--- src/rtl/fetch_pkg.sv ---
// Shared types and constants for the LEGv8 instruction-fetch stage.
package fetch_pkg;

   localparam int unsigned PC_W      = 64;
   localparam int unsigned INSTR_W   = 32;
   localparam int unsigned IMM26_LSB = 0;
   localparam int unsigned IMM26_MSB = 25;
   localparam int unsigned IMM26_W   = IMM26_MSB - IMM26_LSB + 1;
   localparam int unsigned IMM19_LSB = 5;
   localparam int unsigned IMM19_MSB = 23;
   localparam int unsigned IMM19_W   = IMM19_MSB - IMM19_LSB + 1;
   localparam int unsigned WORD_SH   = 2;

   localparam logic [INSTR_W-1:0] NOP_INSTR = 32'h0000_0000;
   localparam logic [PC_W-1:0]    PC_STEP   = 64'd4;

   // Source selected for the next program counter
   typedef enum logic [1:0] {
      NPC_SEQ    = 2'd0,
      NPC_BRANCH = 2'd1,
      NPC_REG    = 2'd2
   } npc_sel_e;

   // Contents of the IF/ID pipeline register
   typedef struct packed {
      logic [INSTR_W-1:0] instr;
      logic [PC_W-1:0]    pc;
      logic               valid;
   } ifid_t;

   // Sign-extended, word-scaled branch offset taken from the instruction immediate
   function automatic logic [PC_W-1:0] imm_to_offset(input logic [INSTR_W-1:0] instr,
                                                     input logic               uncond);
      logic [PC_W-1:0] off;
      if (uncond) begin
         off = {{(PC_W - IMM26_W - WORD_SH){instr[IMM26_MSB]}},
                instr[IMM26_MSB:IMM26_LSB], 2'b00};
      end else begin
         off = {{(PC_W - IMM19_W - WORD_SH){instr[IMM19_MSB]}},
                instr[IMM19_MSB:IMM19_LSB], 2'b00};
      end
      return off;
   endfunction

endpackage

--- src/rtl/fetch_unit_if.sv ---
// Fetch-stage bus: instruction memory port, decoder branch controls and IF/ID outputs.
interface fetch_unit_if;
   import fetch_pkg::*;

   logic                stall;
   logic [PC_W-1:0]     imem_addr;
   logic [INSTR_W-1:0]  imem_rdata;
   logic                br_taken;
   logic                uncond_br;
   logic                br_reg;
   logic [PC_W-1:0]     reg_target;
   logic [INSTR_W-1:0]  ifid_instr;
   logic [PC_W-1:0]     ifid_pc;
   logic                ifid_valid;
   logic [PC_W-1:0]     link_addr;

   // Fetch unit side
   modport master (
      input  stall, imem_rdata, br_taken, uncond_br, br_reg, reg_target,
      output imem_addr, ifid_instr, ifid_pc, ifid_valid, link_addr
   );

   // Memory / decoder / hazard-unit side
   modport slave (
      output stall, imem_rdata, br_taken, uncond_br, br_reg, reg_target,
      input  imem_addr, ifid_instr, ifid_pc, ifid_valid, link_addr
   );

endinterface

--- src/rtl/fetch_unit_branch_target_calc.sv ---
// PC-relative branch target for the instruction held in IF/ID (combinational).
module branch_target_calc
   import fetch_pkg::*;
(
   input  logic [PC_W-1:0]    i_ifid_pc,
   input  logic [INSTR_W-1:0] i_ifid_instr,
   input  logic               i_uncond_br,
   output logic [PC_W-1:0]    o_target_c
);

   logic [PC_W-1:0] w_offset;

   // imm26 for B/BL, imm19 for conditional branches; add wraps modulo 2^64
   always_comb begin
      w_offset   = imm_to_offset(i_ifid_instr, i_uncond_br);
      o_target_c = i_ifid_pc + w_offset;
   end

endmodule

--- src/rtl/fetch_unit.sv ---
// LEGv8 instruction-fetch stage: PC register, next-PC selection and IF/ID register.
// Optional build macro FETCH_SQUASH_EN: squash the delay-slot instruction on redirect.
module fetch_unit
   import fetch_pkg::*;
#(
   parameter logic [63:0] RESET_PC = 64'h0
)
(
   input  logic          clk,
   input  logic          reset,
   fetch_unit_if.master  bus
);

   logic [PC_W-1:0] r_pc;
   logic [PC_W-1:0] r_link_addr;
   ifid_t           r_ifid;

   npc_sel_e        w_npc_sel;
   logic [PC_W-1:0] w_br_target;
   logic [PC_W-1:0] w_next_pc;
   logic            w_squash;
   ifid_t           w_ifid_next;

   branch_target_calc u_btc (
      .i_ifid_pc    (r_ifid.pc),
      .i_ifid_instr (r_ifid.instr),
      .i_uncond_br  (bus.uncond_br),
      .o_target_c   (w_br_target)
   );

   // Choose the next-PC source; branch controls only count for a real IF/ID instruction
   always_comb begin
      w_npc_sel = NPC_SEQ;
      if (r_ifid.valid) begin
         if (bus.br_reg) begin
            w_npc_sel = NPC_REG;
         end else if (bus.br_taken) begin
            w_npc_sel = NPC_BRANCH;
         end
      end
   end

   // Next-PC mux
   always_comb begin
      w_next_pc = r_pc + PC_STEP;
      case (w_npc_sel)
         NPC_REG:    w_next_pc = bus.reg_target;
         NPC_BRANCH: w_next_pc = w_br_target;
         default:    w_next_pc = r_pc + PC_STEP;
      endcase
   end

   // Delay-slot handling on a redirect
   always_comb begin
`ifdef FETCH_SQUASH_EN
      w_squash = (w_npc_sel != NPC_SEQ);
`else
      w_squash = 1'b0;
`endif
   end

   // Value loaded into IF/ID on a non-stalled edge
   always_comb begin
      w_ifid_next.instr = bus.imem_rdata;
      w_ifid_next.pc    = r_pc;
      w_ifid_next.valid = 1'b1;
      if (w_squash) begin
         w_ifid_next.instr = NOP_INSTR;
         w_ifid_next.valid = 1'b0;
      end
   end

   // PC, IF/ID and link-address registers; reset dominates stall
   always_ff @(posedge clk) begin
      if (reset) begin
         r_pc         <= RESET_PC;
         r_ifid.instr <= NOP_INSTR;
         r_ifid.pc    <= '0;
         r_ifid.valid <= 1'b0;
         r_link_addr  <= PC_STEP;
      end else if (!bus.stall) begin
         r_pc        <= w_next_pc;
         r_ifid      <= w_ifid_next;
         r_link_addr <= r_pc + PC_STEP;
      end
   end

   // Outputs come straight from registers
   always_comb begin
      bus.imem_addr  = r_pc;
      bus.ifid_instr = r_ifid.instr;
      bus.ifid_pc    = r_ifid.pc;
      bus.ifid_valid = r_ifid.valid;
      bus.link_addr  = r_link_addr;
   end

endmodule

--- src/flat_wrapper.sv ---
// flat-port wrapper written by rule: the top's interface ports become plain ports
module fetch_unit_flat import fetch_pkg::*;
#(
   parameter logic [63:0] RESET_PC = 64'h0
)
  (clk, reset, bus_stall, bus_imem_rdata, bus_br_taken, bus_uncond_br, bus_br_reg, bus_reg_target, bus_imem_addr, bus_ifid_instr, bus_ifid_pc, bus_ifid_valid, bus_link_addr);
  fetch_unit_if bus_i ();
  input  logic clk;
  input  logic reset;
  input wire logic [$bits(bus_i.stall)-1:0] bus_stall;
  input wire logic [$bits(bus_i.imem_rdata)-1:0] bus_imem_rdata;
  input wire logic [$bits(bus_i.br_taken)-1:0] bus_br_taken;
  input wire logic [$bits(bus_i.uncond_br)-1:0] bus_uncond_br;
  input wire logic [$bits(bus_i.br_reg)-1:0] bus_br_reg;
  input wire logic [$bits(bus_i.reg_target)-1:0] bus_reg_target;
  output wire logic [$bits(bus_i.imem_addr)-1:0] bus_imem_addr;
  output wire logic [$bits(bus_i.ifid_instr)-1:0] bus_ifid_instr;
  output wire logic [$bits(bus_i.ifid_pc)-1:0] bus_ifid_pc;
  output wire logic [$bits(bus_i.ifid_valid)-1:0] bus_ifid_valid;
  output wire logic [$bits(bus_i.link_addr)-1:0] bus_link_addr;
  assign bus_i.stall = bus_stall;
  assign bus_i.imem_rdata = bus_imem_rdata;
  assign bus_i.br_taken = bus_br_taken;
  assign bus_i.uncond_br = bus_uncond_br;
  assign bus_i.br_reg = bus_br_reg;
  assign bus_i.reg_target = bus_reg_target;
  assign bus_imem_addr = bus_i.imem_addr;
  assign bus_ifid_instr = bus_i.ifid_instr;
  assign bus_ifid_pc = bus_i.ifid_pc;
  assign bus_ifid_valid = bus_i.ifid_valid;
  assign bus_link_addr = bus_i.link_addr;
  fetch_unit #(.RESET_PC(RESET_PC)) u_core (.clk(clk), .reset(reset), .bus(bus_i));
endmodule
--- config.mk ---
export PLATFORM = asap7
export DESIGN_NAME = fetch_unit_flat
export DESIGN_NICKNAME = d
export VERILOG_FILES = /design/src/rtl/fetch_pkg.sv /design/src/rtl/fetch_unit_if.sv /design/src/rtl/fetch_unit_branch_target_calc.sv /design/src/rtl/fetch_unit.sv /design/src/flat_wrapper.sv
export SDC_FILE = /design/constraint.sdc
export NUM_CORES = 1
export LEC_CHECK = 0
export ABC_AREA = 1
export BUFFER_PORTS_ARGS = -buffer_cell BUFx3_ASAP7_75t_R
export CAP_MARGIN = 30
export CORE_MARGIN = 1
export CORE_UTILIZATION = 34
export CORNER = TC
export DETAILED_ROUTE_END_ITERATION = 7
export PLACE_DENSITY = 0.54
export SYNTH_ARGS = -nofsm -noshare
export SYNTH_HDL_FRONTEND = slang
export SYNTH_SLANG_ARGS = --single-unit
--- constraint.sdc ---
# times in ps, capacitances in fF
create_clock -name clk -period 1250 [get_ports clk]
set_clock_uncertainty 5 [all_clocks]
set_input_delay 62.5 -clock clk [delete_from_list [all_inputs] [get_ports clk]]
set_output_delay 62.5 -clock clk [all_outputs]
set_load 5 [all_outputs]
--- asap7_excerpts/config.mk ---
# Some lines of asap7/config.mk
# A value set with ?= is a default, which the design's own settings replace.
export DONT_USE_CELLS          = *x1p*_ASAP7* *xp*_ASAP7*
export DONT_USE_CELLS          += SDF* ICG*
export IO_PLACER_H             ?= M4
export IO_PLACER_V             ?= M5
export PLACE_DENSITY ?= 0.60
export MIN_ROUTING_LAYER       ?= M2
export MIN_CLK_ROUTING_LAYER   ?= M4
export MAX_ROUTING_LAYER       ?= M7
--- asap7_excerpts/tech.lef ---
# Some lines of asap7/lef/asap7_tech_1x_201209.lef
LAYER M2
  TYPE ROUTING ;
  DIRECTION HORIZONTAL ;
  WIDTH 0.018 ;
  PITCH 0.045 0.036 ;
END M2
LAYER M3
  TYPE ROUTING ;
  DIRECTION VERTICAL ;
  PITCH 0.036 ;
  WIDTH 0.018 ;
END M3
LAYER M4
  TYPE ROUTING ;
  DIRECTION HORIZONTAL ;
  PITCH 0.048 ;
  WIDTH 0.024 ;
END M4
LAYER M5
  TYPE ROUTING ;
  DIRECTION VERTICAL ;
  PITCH 0.048 ;
  WIDTH 0.024 ;
END M5
LAYER M6
  TYPE ROUTING ;
  DIRECTION HORIZONTAL ;
  PITCH 0.064 ;
  WIDTH 0.032 ;
END M6
LAYER M7
  TYPE ROUTING ;
  DIRECTION VERTICAL ;
  PITCH 0.064 ;
  WIDTH 0.032 ;
  TYPE ROUTING ;
  DIRECTION VERTICAL ;
END M7
# Some lines of asap7/lef/asap7sc7p5t_28_R_1x_220121a.lef
SITE asap7sc7p5t
  CLASS CORE ;
  SIZE 0.054 BY 0.270 ;
END asap7sc7p5t
--- asap7_excerpts/setRC.tcl ---
# Some lines of asap7/setRC.tcl
# Resistance in kohm and capacitance in fF, per um of wire. Final timing uses extracted values instead.
set_layer_rc -layer M2 -resistance 4.62311E-02 -capacitance 1.84542E-01
set_layer_rc -layer M3 -resistance 3.63251E-02 -capacitance 1.53955E-01
set_layer_rc -layer M4 -resistance 2.03083E-02 -capacitance 1.89434E-01
set_layer_rc -layer M5 -resistance 1.93005E-02 -capacitance 1.71593E-01
set_layer_rc -layer M6 -resistance 1.18619E-02 -capacitance 1.76146E-01
set_layer_rc -layer M7 -resistance 1.25311E-02 -capacitance 1.47030E-01
set_wire_rc -signal -resistance 3.23151E-02 -capacitance 1.73323E-01
set_wire_rc -clock -resistance 5.13971E-02 -capacitance 1.44549E-01
--- asap7_excerpts/cells.lib ---
/* An excerpt, not the whole library; the values are those that the flow read. It holds, for a
   selection of cell families, the type with the most instances after synthesis of run 1. Some cells
   of the worst setup path after synthesis of run 1 are included. Some of that path's arcs have
   their delay table, in full. Of an arc's conditions, only those that set its delay on the path are
   kept. All files have the units and conditions of the first. Other cells, attributes and tables
   are omitted. */
/* asap7/lib/NLDM/asap7sc7p5t_AO_RVT_TT_nldm_211120.lib.gz */
library (asap7sc7p5t_AO_RVT_TT_nldm_211120) {
  delay_model : table_lookup;
  capacitive_load_unit (1,ff);
  leakage_power_unit : "1pW";
  time_unit : "1ps";
  voltage_unit : "1V";
  nom_temperature : 25;
  nom_voltage : 0.7;
  operating_conditions (PVT_0P7V_25C) {
    process : 1;
    temperature : 25;
    voltage : 0.7;
  }
  cell (AOI21x1_ASAP7_75t_R) {
    area : 0.11664;
    leakage_power () {
      value : 126.959;
    }
    pin (Y) {
      direction : output;
      function : "(!A1 * !B) + (!A2 * !B)";
    }
    pin (A1) {
      direction : input;
      capacitance : 1.11252;
    }
    pin (A2) {
      direction : input;
      capacitance : 0.963289;
    }
    pin (B) {
      direction : input;
      capacitance : 1.13437;
    }
  }
}
/* asap7/lib/NLDM/asap7sc7p5t_INVBUF_RVT_TT_nldm_220122.lib.gz */
library (asap7sc7p5t_INVBUF_RVT_TT_nldm_211120) {
  lu_table_template (delay_template_7x7_x1) {
    variable_1 : input_net_transition;
    variable_2 : total_output_net_capacitance;
  }
  cell (BUFx12f_ASAP7_75t_R) {
    area : 0.26244;
    pin (Y) {
      direction : output;
      function : "A";
      timing () {
        related_pin : "A";
        timing_sense : positive_unate;
        timing_type : combinational;
        cell_rise (delay_template_7x7_x1) {
          index_1 ("5, 10, 20, 40, 80, 160, 320");
          index_2 ("5.76, 11.52, 23.04, 46.08, 92.16, 184.32, 368.64");
          values ( \
            "15.1862, 17.7752, 22.2719, 30.6077, 46.8387, 79.0733, 143.455", \
            "16.961, 19.547, 24.0485, 32.4115, 48.6556, 80.9249, 145.258", \
            "20.194, 22.7676, 27.2723, 35.6106, 51.8465, 84.1, 148.491", \
            "25.062, 27.7024, 32.2982, 40.6709, 56.8764, 89.1262, 153.534", \
            "31.7529, 34.5034, 39.1339, 47.5545, 63.868, 96.2138, 160.479", \
            "40.5799, 43.5814, 48.4611, 56.9025, 73.1442, 105.411, 169.9", \
            "51.7309, 55.1891, 60.4784, 69.1332, 85.4139, 117.54, 181.874" \
          );
        }
      }
    }
    pin (A) {
      direction : input;
      capacitance : 2.34288;
    }
  }
  cell (INVx1_ASAP7_75t_R) {
    area : 0.04374;
    leakage_power () {
      value : 51.1588;
    }
    pin (Y) {
      direction : output;
      function : "!A";
    }
    pin (A) {
      direction : input;
      capacitance : 0.619928;
    }
  }
}
/* asap7/lib/NLDM/asap7sc7p5t_OA_RVT_TT_nldm_211120.lib.gz */
library (asap7sc7p5t_OA_RVT_TT_nldm_211120) {
  cell (OA21x2_ASAP7_75t_R) {
    area : 0.10206;
    leakage_power () {
      value : 177.822;
    }
    pin (Y) {
      direction : output;
      function : "(A1 * B) + (A2 * B)";
    }
    pin (A1) {
      direction : input;
      capacitance : 0.554684;
    }
    pin (A2) {
      direction : input;
      capacitance : 0.584891;
    }
    pin (B) {
      direction : input;
      capacitance : 0.572654;
    }
  }
}
/* asap7/lib/NLDM/asap7sc7p5t_SEQ_RVT_TT_nldm_220123.lib */
library (asap7sc7p5t_SEQ_RVT_TT_nldm_220123) {
  cell (DFFHQNx1_ASAP7_75t_R) {
    area : 0.2916;
    leakage_power () {
      value : 229.737;
    }
    pin (QN) {
      direction : output;
      function : "IQN";
    }
    pin (CLK) {
      direction : input;
      capacitance : 0.474736;
    }
    pin (D) {
      direction : input;
      capacitance : 0.558822;
    }
    ff (IQN,IQNN) {
      clocked_on : "CLK";
      next_state : "!D";
    }
  }
}
/* asap7/lib/NLDM/asap7sc7p5t_SIMPLE_RVT_TT_nldm_211120.lib.gz */
library (asap7sc7p5t_SIMPLE_RVT_TT_nldm_211120) {
  lu_table_template (delay_template_7x7_x1) {
    variable_1 : input_net_transition;
    variable_2 : total_output_net_capacitance;
  }
  cell (FAx1_ASAP7_75t_R) {
    area : 0.20412;
    pin (CON) {
      direction : output;
      function : "(!A * !B) + (!A * !CI) + (!B * !CI)";
      timing () {
        related_pin : "CI";
        timing_sense : negative_unate;
        timing_type : combinational;
        when : "(!A * B)";
        cell_rise (delay_template_7x7_x1) {
          index_1 ("5, 10, 20, 40, 80, 160, 320");
          index_2 ("0.72, 1.44, 2.88, 5.76, 11.52, 23.04, 46.08");
          values ( \
            "18.5292, 24.3588, 35.7799, 58.4032, 103.493, 193.529, 373.62", \
            "20.0723, 25.8776, 37.3081, 60.1437, 105.255, 195.299, 375.353", \
            "23.0903, 28.9828, 40.3977, 63.193, 108.287, 198.24, 378.392", \
            "29.4827, 35.5839, 47.0042, 69.6555, 114.823, 204.723, 384.704", \
            "38.4409, 46.6601, 60.2238, 83.0802, 127.573, 217.715, 398.184", \
            "50.8361, 61.5532, 79.7082, 108.747, 155.583, 244.996, 424.536", \
            "67.4513, 81.5754, 105.874, 144.815, 205.82, 300.854, 479.231" \
          );
        }
      }
    }
    pin (SN) {
      direction : output;
      function : "(A * B * !CI) + (A * !B * CI) + (!A * B * CI) + (!A * !B * !CI)";
    }
    pin (A) {
      direction : input;
      capacitance : 1.82696;
    }
    pin (B) {
      direction : input;
      capacitance : 1.99671;
    }
    pin (CI) {
      direction : input;
      capacitance : 1.49446;
    }
  }
  cell (NAND2x1_ASAP7_75t_R) {
    area : 0.08748;
    leakage_power () {
      value : 91.2355;
    }
    pin (Y) {
      direction : output;
      function : "(!A) + (!B)";
    }
    pin (A) {
      direction : input;
      capacitance : 0.990183;
    }
    pin (B) {
      direction : input;
      capacitance : 0.990331;
    }
  }
}
Yosys cells after proc, flatten, opt, wreduce, memory -nomap -nowiden:

Cells that the tools add are included.

* equal/unequal tests: 2
* muxes and demuxes: 5
* add/sub/neg operators: 2

Operators with widths (number)
* 64-bit one-hot mux with 2 select lines: 1
* 64-bit by 3-bit adder with 64-bit output (second input constant): 1
* 64-bit adder: 1
* 64-bit 2-to-1 mux: 1
* 2-bit 2-to-1 mux: 2
* 2-bit by 1-bit equality test with 1-bit output (second input constant): 1
* 2-bit equality test (second input constant): 1
* 1-bit 2-to-1 mux: 1

* input port bits: 102
* register bits after elaboration: 225
* word-level logic and storage cells: 14

Longest topological paths before layout:

Gate-level depths: netlist of run 1.

* depth in word-level cells: 5
* gate-level depth with buffers: 18
* mapped depth without buffers: 16

Hierarchy:

From an unflattened synthesis of run 1, not the netlist that was laid out.

* cells, all modules: 3018
* area total of the unflattened synthesis: 328.502 um^2

By module, submodules not included
* fetch_unit: area each 183.125 um^2, instances 1, cells each 1515
* branch_target_calc: area each 145.377 um^2, instances 1, cells each 1503

Worst setup path after synthesis of run 1:

Ideal clock, no wire load.

* path kind: input -> register
* start: input bus_uncond_br
* end: register u_core.r_pc[26], in the netlist u_core.bus.imem_addr[26]
* data arrival time: 440.2 ps
* slack: 784.1 ps
* cell stages on the path: 16
* cells stage by stage: BUFx12f > BUFx6f > BUFx3 > NOR2x1 > OAI21x1 > INVx1 > FAx1 > NOR3x1 > AOI21x1 > NOR2x1 > OAI21x1 > INVx1 > OAI21x1 > NOR2x1 > OR3x1 > AOI21x1

* word-level cells in the longest chain between the ends: 3

RTL lines
* from (decl): RTL line flat_wrapper.sv:13 `input wire logic [$bits(bus_i.uncond_br)-1:0] bus_uncond_br;`
* 64-bit 2-to-1 mux: RTL line fetch_pkg.sv:35 `if (uncond) begin`
* 64-bit adder: RTL line fetch_unit_branch_target_calc.sv:16 `o_target_c = i_ifid_pc + w_offset;`
* 64-bit one-hot mux with 2 select lines: RTL line fetch_unit.sv:46 `case (w_npc_sel)`
* to (signal assigned): RTL line fetch_unit.sv:82 `r_pc <= w_next_pc;`
* to (decl): RTL line fetch_unit.sv:14 `logic [PC_W-1:0] r_pc;`

No other way between the ends.
A chain may end at the register's enable or synchronous reset.

Final worst setup path of run 1:

* start: input bus_uncond_br
* end: register u_core.r_pc[61], in the netlist u_core.bus.imem_addr[61]

Same word-level chain as after synthesis.

Cells and area after synthesis of run 1, for the excerpt's cell types:

Cells by type
* INVx1: number 429, area 18.764 um^2
* OA21x2: number 299, area 30.516 um^2
* NAND2x1: number 236, area 20.645 um^2
* AOI21x1: number 228, area 26.594 um^2
* DFFHQNx1: number 223, area 65.027 um^2
* BUFx12f: number 3, area 0.787 um^2
* FAx1: number 1, area 0.204 um^2
* types not in the excerpt (28): number 1050, area 113.928 um^2
* all cells: number 2469, area 276.466 um^2

Slew, load and delay along the worst setup path after synthesis of run 1:

Ideal clock, no wire load.

* path kind: input -> register
* input arrival: 62.5 ps

Arc by arc
* BUFx12f: pins A -> Y, edges rise -> rise, input transition 0.0 ps, fanout 6, load 9.56 fF, arc delay 15.1 ps, arrival at the output 77.6 ps
* BUFx6f: pins A -> Y, edges rise -> rise, input transition 12.4 ps, fanout 10, load 8.61 fF, arc delay 21.7 ps, arrival at the output 99.3 ps
* BUFx3: pins A -> Y, edges rise -> rise, input transition 16.9 ps, fanout 10, load 9.93 fF, arc delay 31.6 ps, arrival at the output 131.0 ps
* NOR2x1: pins B -> Y, edges rise -> fall, input transition 33.0 ps, fanout 2, load 1.65 fF, arc delay 18.8 ps, arrival at the output 149.8 ps
* OAI21x1: pins A1 -> Y, edges fall -> rise, input transition 24.1 ps, fanout 3, load 2.19 fF, arc delay 22.2 ps, arrival at the output 172.0 ps
* INVx1: pins A -> Y, edges rise -> fall, input transition 29.0 ps, fanout 1, load 1.49 fF, arc delay 15.6 ps, arrival at the output 187.6 ps
* FAx1: pins CI -> CON, edges fall -> rise, input transition 17.0 ps, fanout 3, load 2.93 fF, arc delay 39.9 ps, arrival at the output 227.5 ps
* NOR3x1: pins C -> Y, edges rise -> fall, input transition 75.6 ps, fanout 2, load 1.52 fF, arc delay 34.7 ps, arrival at the output 262.2 ps
* AOI21x1: pins A2 -> Y, edges fall -> rise, input transition 34.3 ps, fanout 3, load 2.56 fF, arc delay 25.0 ps, arrival at the output 287.2 ps
* NOR2x1: pins B -> Y, edges rise -> fall, input transition 32.3 ps, fanout 3, load 3.06 fF, arc delay 24.4 ps, arrival at the output 311.6 ps
* OAI21x1: pins A2 -> Y, edges fall -> rise, input transition 27.7 ps, fanout 5, load 4.23 fF, arc delay 30.1 ps, arrival at the output 341.8 ps
* INVx1: pins A -> Y, edges rise -> fall, input transition 45.3 ps, fanout 1, load 1.10 fF, arc delay 16.3 ps, arrival at the output 358.1 ps
* OAI21x1: pins A1 -> Y, edges fall -> rise, input transition 17.9 ps, fanout 4, load 3.45 fF, arc delay 25.2 ps, arrival at the output 383.3 ps
* NOR2x1: pins B -> Y, edges rise -> fall, input transition 37.8 ps, fanout 1, load 0.55 fF, arc delay 13.9 ps, arrival at the output 397.2 ps
* OR3x1: pins C -> Y, edges fall -> fall, input transition 13.7 ps, fanout 1, load 0.96 fF, arc delay 31.1 ps, arrival at the output 428.3 ps
* AOI21x1: pins A2 -> Y, edges fall -> rise, input transition 14.0 ps, fanout 1, load 0.56 fF, arc delay 11.9 ps, arrival at the output 440.2 ps

* data arrival time: 440.2 ps
* required time: 1224.4 ps
* slack: 784.1 ps

==> results of run 1 <==
==> critical path: stages <==
cell and delay, ps:
BUFx3 16, BUFx3 80, INVx6 57, NOR2x2 45, NOR2x2 46, BUFx3 67, BUFx16f 51, XOR2x2 54
NAND2x2 17, NOR2x1 29, NAND2x2 18, NOR2x1 19, INVx1 12, NOR2x1 13, OAI21x1 13, NAND2x1 19
OR2x2 24, NAND2x1 9, AOI21x1 12
==> sequential cells by signal, indices dropped and copies added (netlist names) <==
| name | count |
|---|---|
| u_core.bus.ifid_instr | 32 |
| u_core.bus.ifid_valid | 1 |
| u_core.bus.imem_addr | 64 |
| u_core.bus.link_addr | 62 |
| u_core.bus.ifid_pc | 64 |
==> synth_stat cells (10+ instances only) <==
| master | n |
|---|---|
| AND2x2 | 55 |
| AND3x1 | 66 |
| AO21x1 | 78 |
| AO32x1 | 11 |
| AOI21x1 | 228 |
| AOI22x1 | 24 |
| BUFx2 | 93 |
| DFFHQNx1 | 223 |
| INVx1 | 429 |
| NAND2x1 | 236 |
| NAND2x2 | 46 |
| NAND3x1 | 35 |
| NOR2x1 | 210 |
| NOR2x2 | 25 |
| NOR3x1 | 10 |
| OA211x2 | 36 |
| OA21x2 | 299 |
| OAI21x1 | 204 |
| OR2x2 | 21 |
| OR3x1 | 15 |
| XOR2x2 | 72 |
==> metal layers <==
| layer | global-route usage (%) | up-vias |
|---|---|---|
| M7 | 0.0896 | - |
| M6 | 0 | 2 |
| M5 | 1.90 | 4 |
| M4 | 3.28 | 217 |
| M3 | 24.9 | 1178 |
| M2 | 23.8 | 12535 |
| M1 | - | 8629 |
==> worst paths after layout <==
check | start | to | slack (ps)
max | bus_uncond_br | u_core.bus.imem_addr[61] | 602
max reg2reg | u_core.bus.ifid_valid | u_core.bus.imem_addr[62] | 614
min | bus_imem_rdata[2] | u_core.bus.ifid_instr[2] | 4
min reg2reg | u_core.bus.ifid_pc[2] | u_core.bus.ifid_pc[2] | 47
==> area by class of cell <==
| type | count | area [um^2] |
|---|---|---|
| clock buffer | 27 | 6.91 |
| inverter | 437 | 19.4 |
| fill | 4225 | 490 |
| multi-input combinational | 1699 | 183 |
| sequential | 223 | 65.0 |
| timing repair buffer | 395 | 34.5 |
| tap | 263 | 7.67 |
| clock inverter | 1 | 0.102 |
==> logic make-up (layout without fill, tap and decap cells) <==
family	count (synthesis)	in the layout	share of synthesized area (%)
AND/OR/NAND/NOR	729	729	25.8
flip-flops	223	223	23.5
XOR/XNOR	72	72	4.18
AO/OA/AOI/OAI	896	896	36.0
buffers and inverters	547	860	10.3
adder cells (fa/ha/maj)	2	2	0.121
==> power by group through the flow <==
stage	Combinational [mW]	Clock (mW)	Sequential (mW)
after CTS	0.245	0.202	0.242
after detailed placement	0.241	0	0.248
after global routing	0.255	0.209	0.242
after floorplan	0.189	0	0.245
after global placement	0.240	0	0.248
final	0.245	0.200	0.241
==> through the flow <==
step | hold slack, ps | std cells | worst slack, ps | power [mW] | cell area (um^2)
final | 4.04 | 3045 | 602 | 0.686 | 316
after global routing | 2.06 | 3045 | 584 | 0.705 | 316
after detailed placement | 47.6 | 2959 | 527 | 0.489 | 305
after floorplan | 45.6 | 2469 | 784 | 0.434 | 276
after global placement | 47.4 | 2958 | 512 | 0.488 | 305
after CTS | 0.0954 | 3043 | 615 | 0.688 | 316
==> results.yml, run 1 <==
drt:
  num_vias: 22565
  drc: 0
  route.layer.m2.wl_um: 3250
  wl_m4_um: 779
  routedWlPerCell_um: 2.93
  ant_nets: 0
  top_layer: "M7"
  drt-initial-drc-count: 316
  dr.pass1.iters: 4
  drt-total-wl_um: 8920
  dr_wl_m3_um: 4630
  viasPerCell: 7.41
worst_setup_path:
  crit_type: "primary input to flip-flop"
  reg2reg_depth: 9
  path_max_fanout: 50
  crit_path_start_kind: "primary input"
  critPathRequiredTime_ps: 1314
  worstPathArrival_ps: 712
  endpoint_kind: "flip-flop"
sta:
  setup_tns_ps: 0
  hold_viol: 0
  setup_violations: 0
  relSlewSlack_pct: 21.5
  fin_crit_sh_pct: 51.8
  tightest_slew_ps: 251
  rsz0062_at_grt: "false"
  slew_viol_final: 0
  finalCriticalPeriod_ps: 648
  fmax_ghz: 1.54
clocking:
  path_clk_slew_ps: 18
  numCtsBuffers: 16
  cts_buffer_depth: 3
  tritoncts: "built"
  clock_sinks: 223
  clockRootBuffer: "BUFx8"
  ctsHtreeMaxLevel: 1
  postCtsSetupBuffers: 0
  post_cts_resized: 0
  clock_latency_ps: 90
  postCtsHoldBufs: 56
synth:
  ys_seq_area_share_pct: 23.5
  yosysWarnings: 1
  avgSynthCellArea_um2: 0.112
  synth_top_cell_area_share_pct: 23.5
  netlist_area_um2: 276
  synth_flop_cell: "DFFHQNx1"
  synth_cell_types: 35
  yosys.area.top_type: "DFFHQNx1"
  ys_seq_elements: 223
  synth_area_leaders: "DFFHQNx1, OA21x2, AOI21x1"
  synthArstFlopShare_pct: 0
  syn_inst: 2469
  synth_nets: 2572
grt:
  grt_pass1_wl_um: 12700
  track_usage_pct: 11.2
  grt_max_degree: 140
  grt_pass1_vias: 20376
  overflow: 0
floorplan:
  die_width_um: 30.5
  die_area_um2: 931
  start_util_pct: 34.3
  coreArea_um2: 807
  die-height_um: 30.5
  ios: 327
  rows: 105
power_and_ir_drop:
  switching_power_uw: 247
  power.share.combinational_pct: 35.7
  p_int_uw: 439
  ir_worst_vdd_mv: 0.948
  leakage_nw: 278
  switching_share_pct: 36.0
  power_frac_clock_pct: 29.2
  seq_power_share_pct: 35.2
  powerDensity_mw_per_mm2: 2170
layout:
  diodes: 0
  syn_to_final_growth_pct: 14.5
  fin_nets: 2875
  fin_util_pct: 39.2
  layout_commonest_cell: "INVx1"
  final_cell_mix: "INVx1, BUFx3, OA21x2"
  drive_above_1_share_pct: 35.6
placed_design:
  io_buffers: 326
  place.gp.congestion: 0.626
  hpwlAfterDp_um: 7380
job:
  max_cap_violations: 0
worst_hold_path:
  hold_depth: 3
  hp-class: "primary input to flip-flop"
outcome:
  status: "complete, no violations"
Note: power is estimated with default switching activity, not from simulation.
==> run 2: changes to the inputs <==
==> constraint.sdc (replaced) <==
# times in ps, capacitances in fF
create_clock -name clk -period 636 [get_ports clk]
set_clock_uncertainty 5 [all_clocks]
set_input_delay 31.8 -clock clk [delete_from_list [all_inputs] [get_ports clk]]
set_output_delay 31.8 -clock clk [all_outputs]
set_load 5 [all_outputs]
==> run 2 against run 1 <==
  * Routed wire length grew 2.1%
  * Flip-flop and latch count is the same
  * Global-route usage grew 0.26 points
  * Cell count grew 5.0%
  * Clock-buffer cell count shrank 3
  * Register-to-register slack lost 500 ps
==> results.yml, run 2 (same netlist as run 1, synthesis figures left out) <==
outcome:
  status: "complete, no violations"
layout:
  drive_above_1_share_pct: 38.9
  layout_commonest_cell: "INVx1"
  post_layout_nonfiller_instances: 3197
  syn_to_final_growth_pct: 18.4
  final_cell_mix: "INVx1, BUFx3, OA21x2"
  diodes: 0
  fill_cells: 4244
  fin_nets: 3029
clocking:
  clock_sinks: 223
  postCtsSetupBuffers: 0
  clockRootBuffer: "BUFx8"
  tritoncts: "built"
  cts_buffer_depth: 3
  ctsHtreeMaxLevel: 1
  path_clk_slew_ps: 15
  clock_latency_ps: 90
  numCtsBuffers: 16
  post_cts_resized: 0
worst_setup_path:
  timing.rr.start: "u_core.bus.ifid_instr[23]"
  worstPathArrival_ps: 582
  path_max_fanout: 16
  crit_path_start_kind: "flip-flop"
  r2r-end: "u_core.bus.imem_addr[46]"
  critPathRequiredTime_ps: 701
  timing.critical_path.from: "u_core.bus.ifid_instr[23]"
  endpoint_kind: "flip-flop"
  reg2reg_depth: 16
  crit_type: "flip-flop to flip-flop"
  r2r_slack_ps: 118
floorplan:
  coreArea_um2: 807
  rows: 105
  die_area_um2: 931
  start_util_pct: 34.3
  die-height_um: 30.5
  ios: 327
  die_width_um: 30.5
placed_design:
  dp_slack_ps: 98.8
  dp_cells: 2963
  io_buffers: 326
  hpwlAfterDp_um: 7460
  place.gp.congestion: 0.627
sta:
  setup_violations: 0
  slew_viol_final: 0
  relSlewSlack_pct: 30.9
  whs_ps: 1.61
  setup_tns_ps: 0
  finalCriticalPeriod_ps: 518
  hold_viol: 0
  fin_crit_sh_pct: 81.4
  tightest_slew_ps: 221
  finalWorstSetupSlack_ps: 118
  rsz0062_at_grt: "false"
  fmax_ghz: 1.93
grt:
  m3_usage_pct: 25.5
  overflow: 0
  track_usage_pct: 11.5
  grt_pass1_vias: 21382
  grtUsagem4_pct: 2.74
  grt_max_degree: 130
  grt_pass1_wl_um: 13100
  m2_usage_pct: 24.9
  grt.busiest_layer: "M3"
power_and_ir_drop:
  powerDensity_mw_per_mm2: 4090
  ir_worst_vdd_mv: 2.32
  finalPower_mw: 1.34
  leakage_nw: 289
worst_hold_path:
  hold_end: "u_core.bus.ifid_pc[2]"
  hp-start: "bus_stall"
  hp-class: "primary input to flip-flop"
  hold_depth: 3
drt:
  dr.pass1.iters: 5
  num_vias: 23562
  drc: 0
  viasPerCell: 7.37
  routedWlPerCell_um: 2.85
  drt-total-wl_um: 9100
  drt-initial-drc-count: 396
  ant_nets: 0
job:
  max_cap_violations: 0
run 2: cell count changes in the layout (fill, tap and decap cells not counted):
cell	delta
BUFx16f	-1
BUFx24	-1
BUFx4f	+1
BUFx2	+146
BUFx3	+3
INVx6	+1
BUFx10	+3
run 2: metrics by stage:
step                      cell area [um^2]  utilization (%)
after global placement                 305             37.8
after CTS                              327             40.5
after floorplan                        276                -
final                                  327             40.6
after global routing                   327             40.6
after detailed placement               305             37.8
run 2: how the worst max path moves through the flow:
| stage | endpoint | slack [ps] | depth (start not counted) |
|---|---|---|---|
| finish | u_core.bus.imem_addr[46] | 118 | 16 |
| global route | u_core.bus.imem_addr[46] | 104 | 16 |
| CTS | u_core.bus.imem_addr[46] | 123 | 16 |
| detailed placement | u_core.bus.imem_addr[46] | 99 | 17 |
| global placement | u_core.bus.imem_addr[46] | 102 | 17 |
| floorplan | u_core.bus.imem_addr[26] | 201 | 16 |
run 2: layer usage:
metal  up-vias  routed length [um]  part of all wire [%]
M3        1299                4740                    52
M6           0                   0                     0
M7           -                   0                     0
M2       13104                3360                    37
M4         222                 758                   8.3
M1        8935                   -                     -
M5           2                 246                   2.7
run 2: worst max-delay path, stage by stage (launching register included):
cell and delay (ps):
DFFHQNx1 81, INVx2 25, NAND2x2 56, NAND3x1 28
INVx1 18, NOR2x1 29, NAND2x1 28, NOR2x1 32
NAND2x2 26, INVx1 14, NAND2x1 15, NOR2x1 27
OAI21x1 28, NAND2x1 18, AOI21x1 19, NAND2x1 21
AOI21x1 15
run 2: area by class of cell:
| type | instances | area [um^2] | area share (%) |
|---|---|---|---|
| clock buffers | 24 | 6.14 | 1.87 |
| repair buffers | 549 | 46.1 | 14.1 |
| well taps | 263 | 7.67 | 2.34 |
| flip-flops and latches | 223 | 65.0 | 19.9 |
| multi-input cells | 1699 | 183 | 55.8 |
| clock inverters | 2 | 0.219 | 0.0668 |
| inverters | 437 | 19.4 | 5.93 |
run 2: power breakdown:
group          total (mW)  switching [mW]  internal [mW]
logic               0.500           0.300          0.199
registers           0.474          0.0254          0.449
clock network       0.366           0.164          0.202
total                1.34           0.490          0.851
run 2: what timing repair did:
item / in CTS / in global routing
hold endpoints to repair: 98 / 0
hold buffers: 206 / 0
endpoints found under the setup margin: 0 / 0
==> run 3: changes to the inputs <==
--- a/config.mk
+++ b/config.mk
@@ -5,14 +5,14 @@
 export SDC_FILE = /design/constraint.sdc
 export NUM_CORES = 1
 export LEC_CHECK = 0
-export ABC_AREA = 1
+export ABC_AREA = 0
 export BUFFER_PORTS_ARGS = -buffer_cell BUFx3_ASAP7_75t_R
 export CAP_MARGIN = 30
 export CORE_MARGIN = 1
 export CORE_UTILIZATION = 34
 export CORNER = TC
 export DETAILED_ROUTE_END_ITERATION = 7
-export PLACE_DENSITY = 0.54
+export PLACE_DENSITY = 0.56
 export SYNTH_ARGS = -nofsm -noshare
 export SYNTH_HDL_FRONTEND = slang
 export SYNTH_SLANG_ARGS = --single-unit
==> constraint.sdc (replaced) <==
# times in ps, capacitances in fF
create_clock -name clk -period 410 [get_ports clk]
set_clock_uncertainty 5 [all_clocks]
set_input_delay 20.5 -clock clk [delete_from_list [all_inputs] [get_ports clk]]
set_output_delay 20.5 -clock clk [all_outputs]
set_load 5 [all_outputs]
==> run 3 against run 2 <==
  * The run now ends with negative setup slack unresolved
  * Die area is 9.9% lower
  * Area after synthesis down 11%
  * Critical path type unchanged
  * Sequential power increased by 55%
  * Power is 62% higher
  * Utilization up 4.8 points
  * Sequential share of layout area increased by 0.079 points
  * Combinational power grew 76%
  * Worst hold slack better by 2.2 ps
  * Clock power rose by 54%
  * Largest cell class unchanged
==> results.yml, run 3 <==
synth:
  synth_area_leaders: "DFFHQNx1, XNOR2x2, OA211x2"
  yosys.area.top_type: "DFFHQNx1"
  synth_flop_cell: "DFFHQNx1"
  ys_seq_area_share_pct: 26.3
  synth_cell_types: 40
  yosys-top-cells-count: "INVx1, DFFHQNx1, OA211x2"
  yosysMostFrequentCell: "INVx1"
  avgSynthCellArea_um2: 0.119
  netlist_area_um2: 247
  synth_nets: 2179
  syn_inst: 2076
  synthArstFlopShare_pct: 0
  synth_top_cell_area_share_pct: 26.3
  ys_seq_elements: 223
  yosysWarnings: 1
drt:
  drt-initial-drc-count: 485
  routedWlPerCell_um: 2.77
  num_vias: 22805
  drt-total-wl_um: 8480
  ant_nets: 0
  dr.pass1.iters: 4
  viasPerCell: 7.46
  drc: 0
clocking:
  path_clk_slew_ps: 18
  cts_buffer_depth: 3
  clock_sinks: 223
  clockRootBuffer: "BUFx8"
  clock_latency_ps: 94
  tritoncts: "built"
  numCtsBuffers: 16
  ctsHtreeMaxLevel: 1
worst_setup_path:
  worstPathArrival_ps: 562
  cp_slowest_cell: "DFFHQNx1"
  endpoint_kind: "flip-flop"
  cp_top_family: "simple AND/OR/NAND/NOR gates"
  reg2reg_depth: 11
  cp_num_buf_inv: 0
  crit_cells: 11
  critPathRequiredTime_ps: 484
  path_cells: "OR5x1 > OR4x1 > OR4x1 > OR3x2 > OR3x2 > OR4x1 > OR4x1 > XNOR2x1 > AO221x1 > AND2x2 > OR3x1"
  path_max_fanout: 6
  crit_type: "flip-flop to flip-flop"
  cp_common_cell: "OR4x1"
  max_stage_delay_ps: 54
  crit_path_start_kind: "flip-flop"
placed_design:
  dp_cells: 2845
  place.gp.congestion: 0.595
  io_buffers: 326
  hpwlAfterDp_um: 6770
  dp_slack_ps: -80.6
grt:
  grt_pass1_vias: 20883
  overflow: 0
  track_usage_pct: 11.7
  grt_pass1_wl_um: 12200
  grt_max_degree: 103
sta:
  fmax_ghz: 2.05
  whs_ps: 3.82
  hold_viol: 0
  rsz0062_at_grt: "true"
  setup_tns_ps: -2784
  relSlewSlack_pct: 32.9
  finalWorstSetupSlack_ps: -78.8
  finalCriticalPeriod_ps: 489
  fin_crit_sh_pct: 119
  tightest_slew_ps: 215
  setup_violations: 69
  slew_viol_final: 0
worst_hold_path:
  hp-class: "primary input to flip-flop"
  hold_depth: 5
layout:
  fin_nets: 2900
  post_layout_nonfiller_instances: 3055
  syn_to_final_growth_pct: 31.9
  fin_util_pct: 45.4
  layout_commonest_cell: "BUFx3"
  diodes: 0
  final_cell_mix: "BUFx3, INVx1, DFFHQNx1"
  drive_above_1_share_pct: 56.1
outcome:
  violations: "negative setup slack"
  status: "finished with violations"
floorplan:
  die_area_um2: 839
  die-height_um: 29.0
  ios: 327
  die_width_um: 29.0
  rows: 99
  start_util_pct: 34.4
  coreArea_um2: 719
power_and_ir_drop:
  powerDensity_mw_per_mm2: 6670
  ir_worst_vdd_mv: 5.52
  leakage_nw: 321
job:
  max_cap_violations: 0
[run 3: cell count changes in the layout (fill, tap and decap cells not counted), moves of 59 or more]
cell	delta
NAND2x1	-88
XOR2x2	-59
OAI21x1	-165
OA21x2	-225
AO21x1	+75
BUFx3	+338
NOR2x1	-159
AOI21x1	-191
OA211x2	+155
XNOR2x2	+143
INVx1	-156
[run 3: metrics by stage]
stage	power, mW	cell area [um^2]
finish	2.18	326
global route	2.23	326
CTS	2.18	325
detailed placement	1.60	304
global placement	1.59	304
floorplan	1.32	248
[run 3: tightest hold or removal path: stages]
cell and delay [ps]:
BUFx3 14, AO221x1 27, INVx1 9, AND4x1 30, AOI211x1 10
[run 3: area by class of cell]
cell class / instances / area (um^2)
Sequential cell: 223 / 65.0
Clock inverter: 5 / 1.24
Multi-Input combinational cell: 1409 / 159
Timing Repair Buffer: 868 / 75.9
Fill cell: 3792 / 393
Inverter: 279 / 12.4
Clock buffer: 23 / 5.70
Tap cell: 248 / 7.23
[run 3: worst paths after layout]
path	from	end	slack, ps
worst min register to register	u_core.bus.link_addr[27]	u_core.bus.link_addr[27]	54
worst min-delay path	bus_reg_target[46]	u_core.bus.imem_addr[46]	4
worst max-delay path	u_core.bus.imem_addr[6]	u_core.bus.imem_addr[63]	-79
worst max register to register	u_core.bus.imem_addr[6]	u_core.bus.imem_addr[63]	-79
[run 3: cell families (layout without fill, tap and decap cells)]
| group | count (synthesis) | in the layout | synth area share (%) |
|---|---|---|---|
| flops | 223 | 223 | 26.3 |
| simple gates | 582 | 582 | 21.5 |
| fa+ha+maj | 20 | 20 | 1.09 |
| compound gates | 649 | 649 | 31.1 |
| xor+xnor | 158 | 158 | 10.3 |
| buf+inv | 444 | 1175 | 9.80 |
[run 3: timing repair]
| item | 4_1_cts | 5_1_grt |
|---|---|---|
| hold buffers | 156 | 0 |
| hold endpoints to repair | 95 | 0 |
| endpoints found under the setup margin | 80 | 82 |
| setup buffers | 26 | 15 |
| gates cloned | 0 | 0 |
| pin swaps | 72 | 49 |
| gates resized for setup | 15 | 12 |
[run 3: metal layers]
| layer | routed length [um] | up-vias | GRT usage [%] |
|---|---|---|---|
| M1 | - | 8650 | - |
| M4 | 834 | 194 | 3.76 |
| M3 | 4510 | 1262 | 26.9 |
| M6 | 0 | 0 | 0 |
| M7 | 0 | - | 0 |
| M2 | 2930 | 12699 | 24.0 |
| M5 | 205 | 0 | 1.68 |
[run 3: power breakdown]
group          switching, mW  internal, mW
clock network          0.266         0.297
logic                  0.433         0.448
registers             0.0388         0.694
total                  0.737          1.44
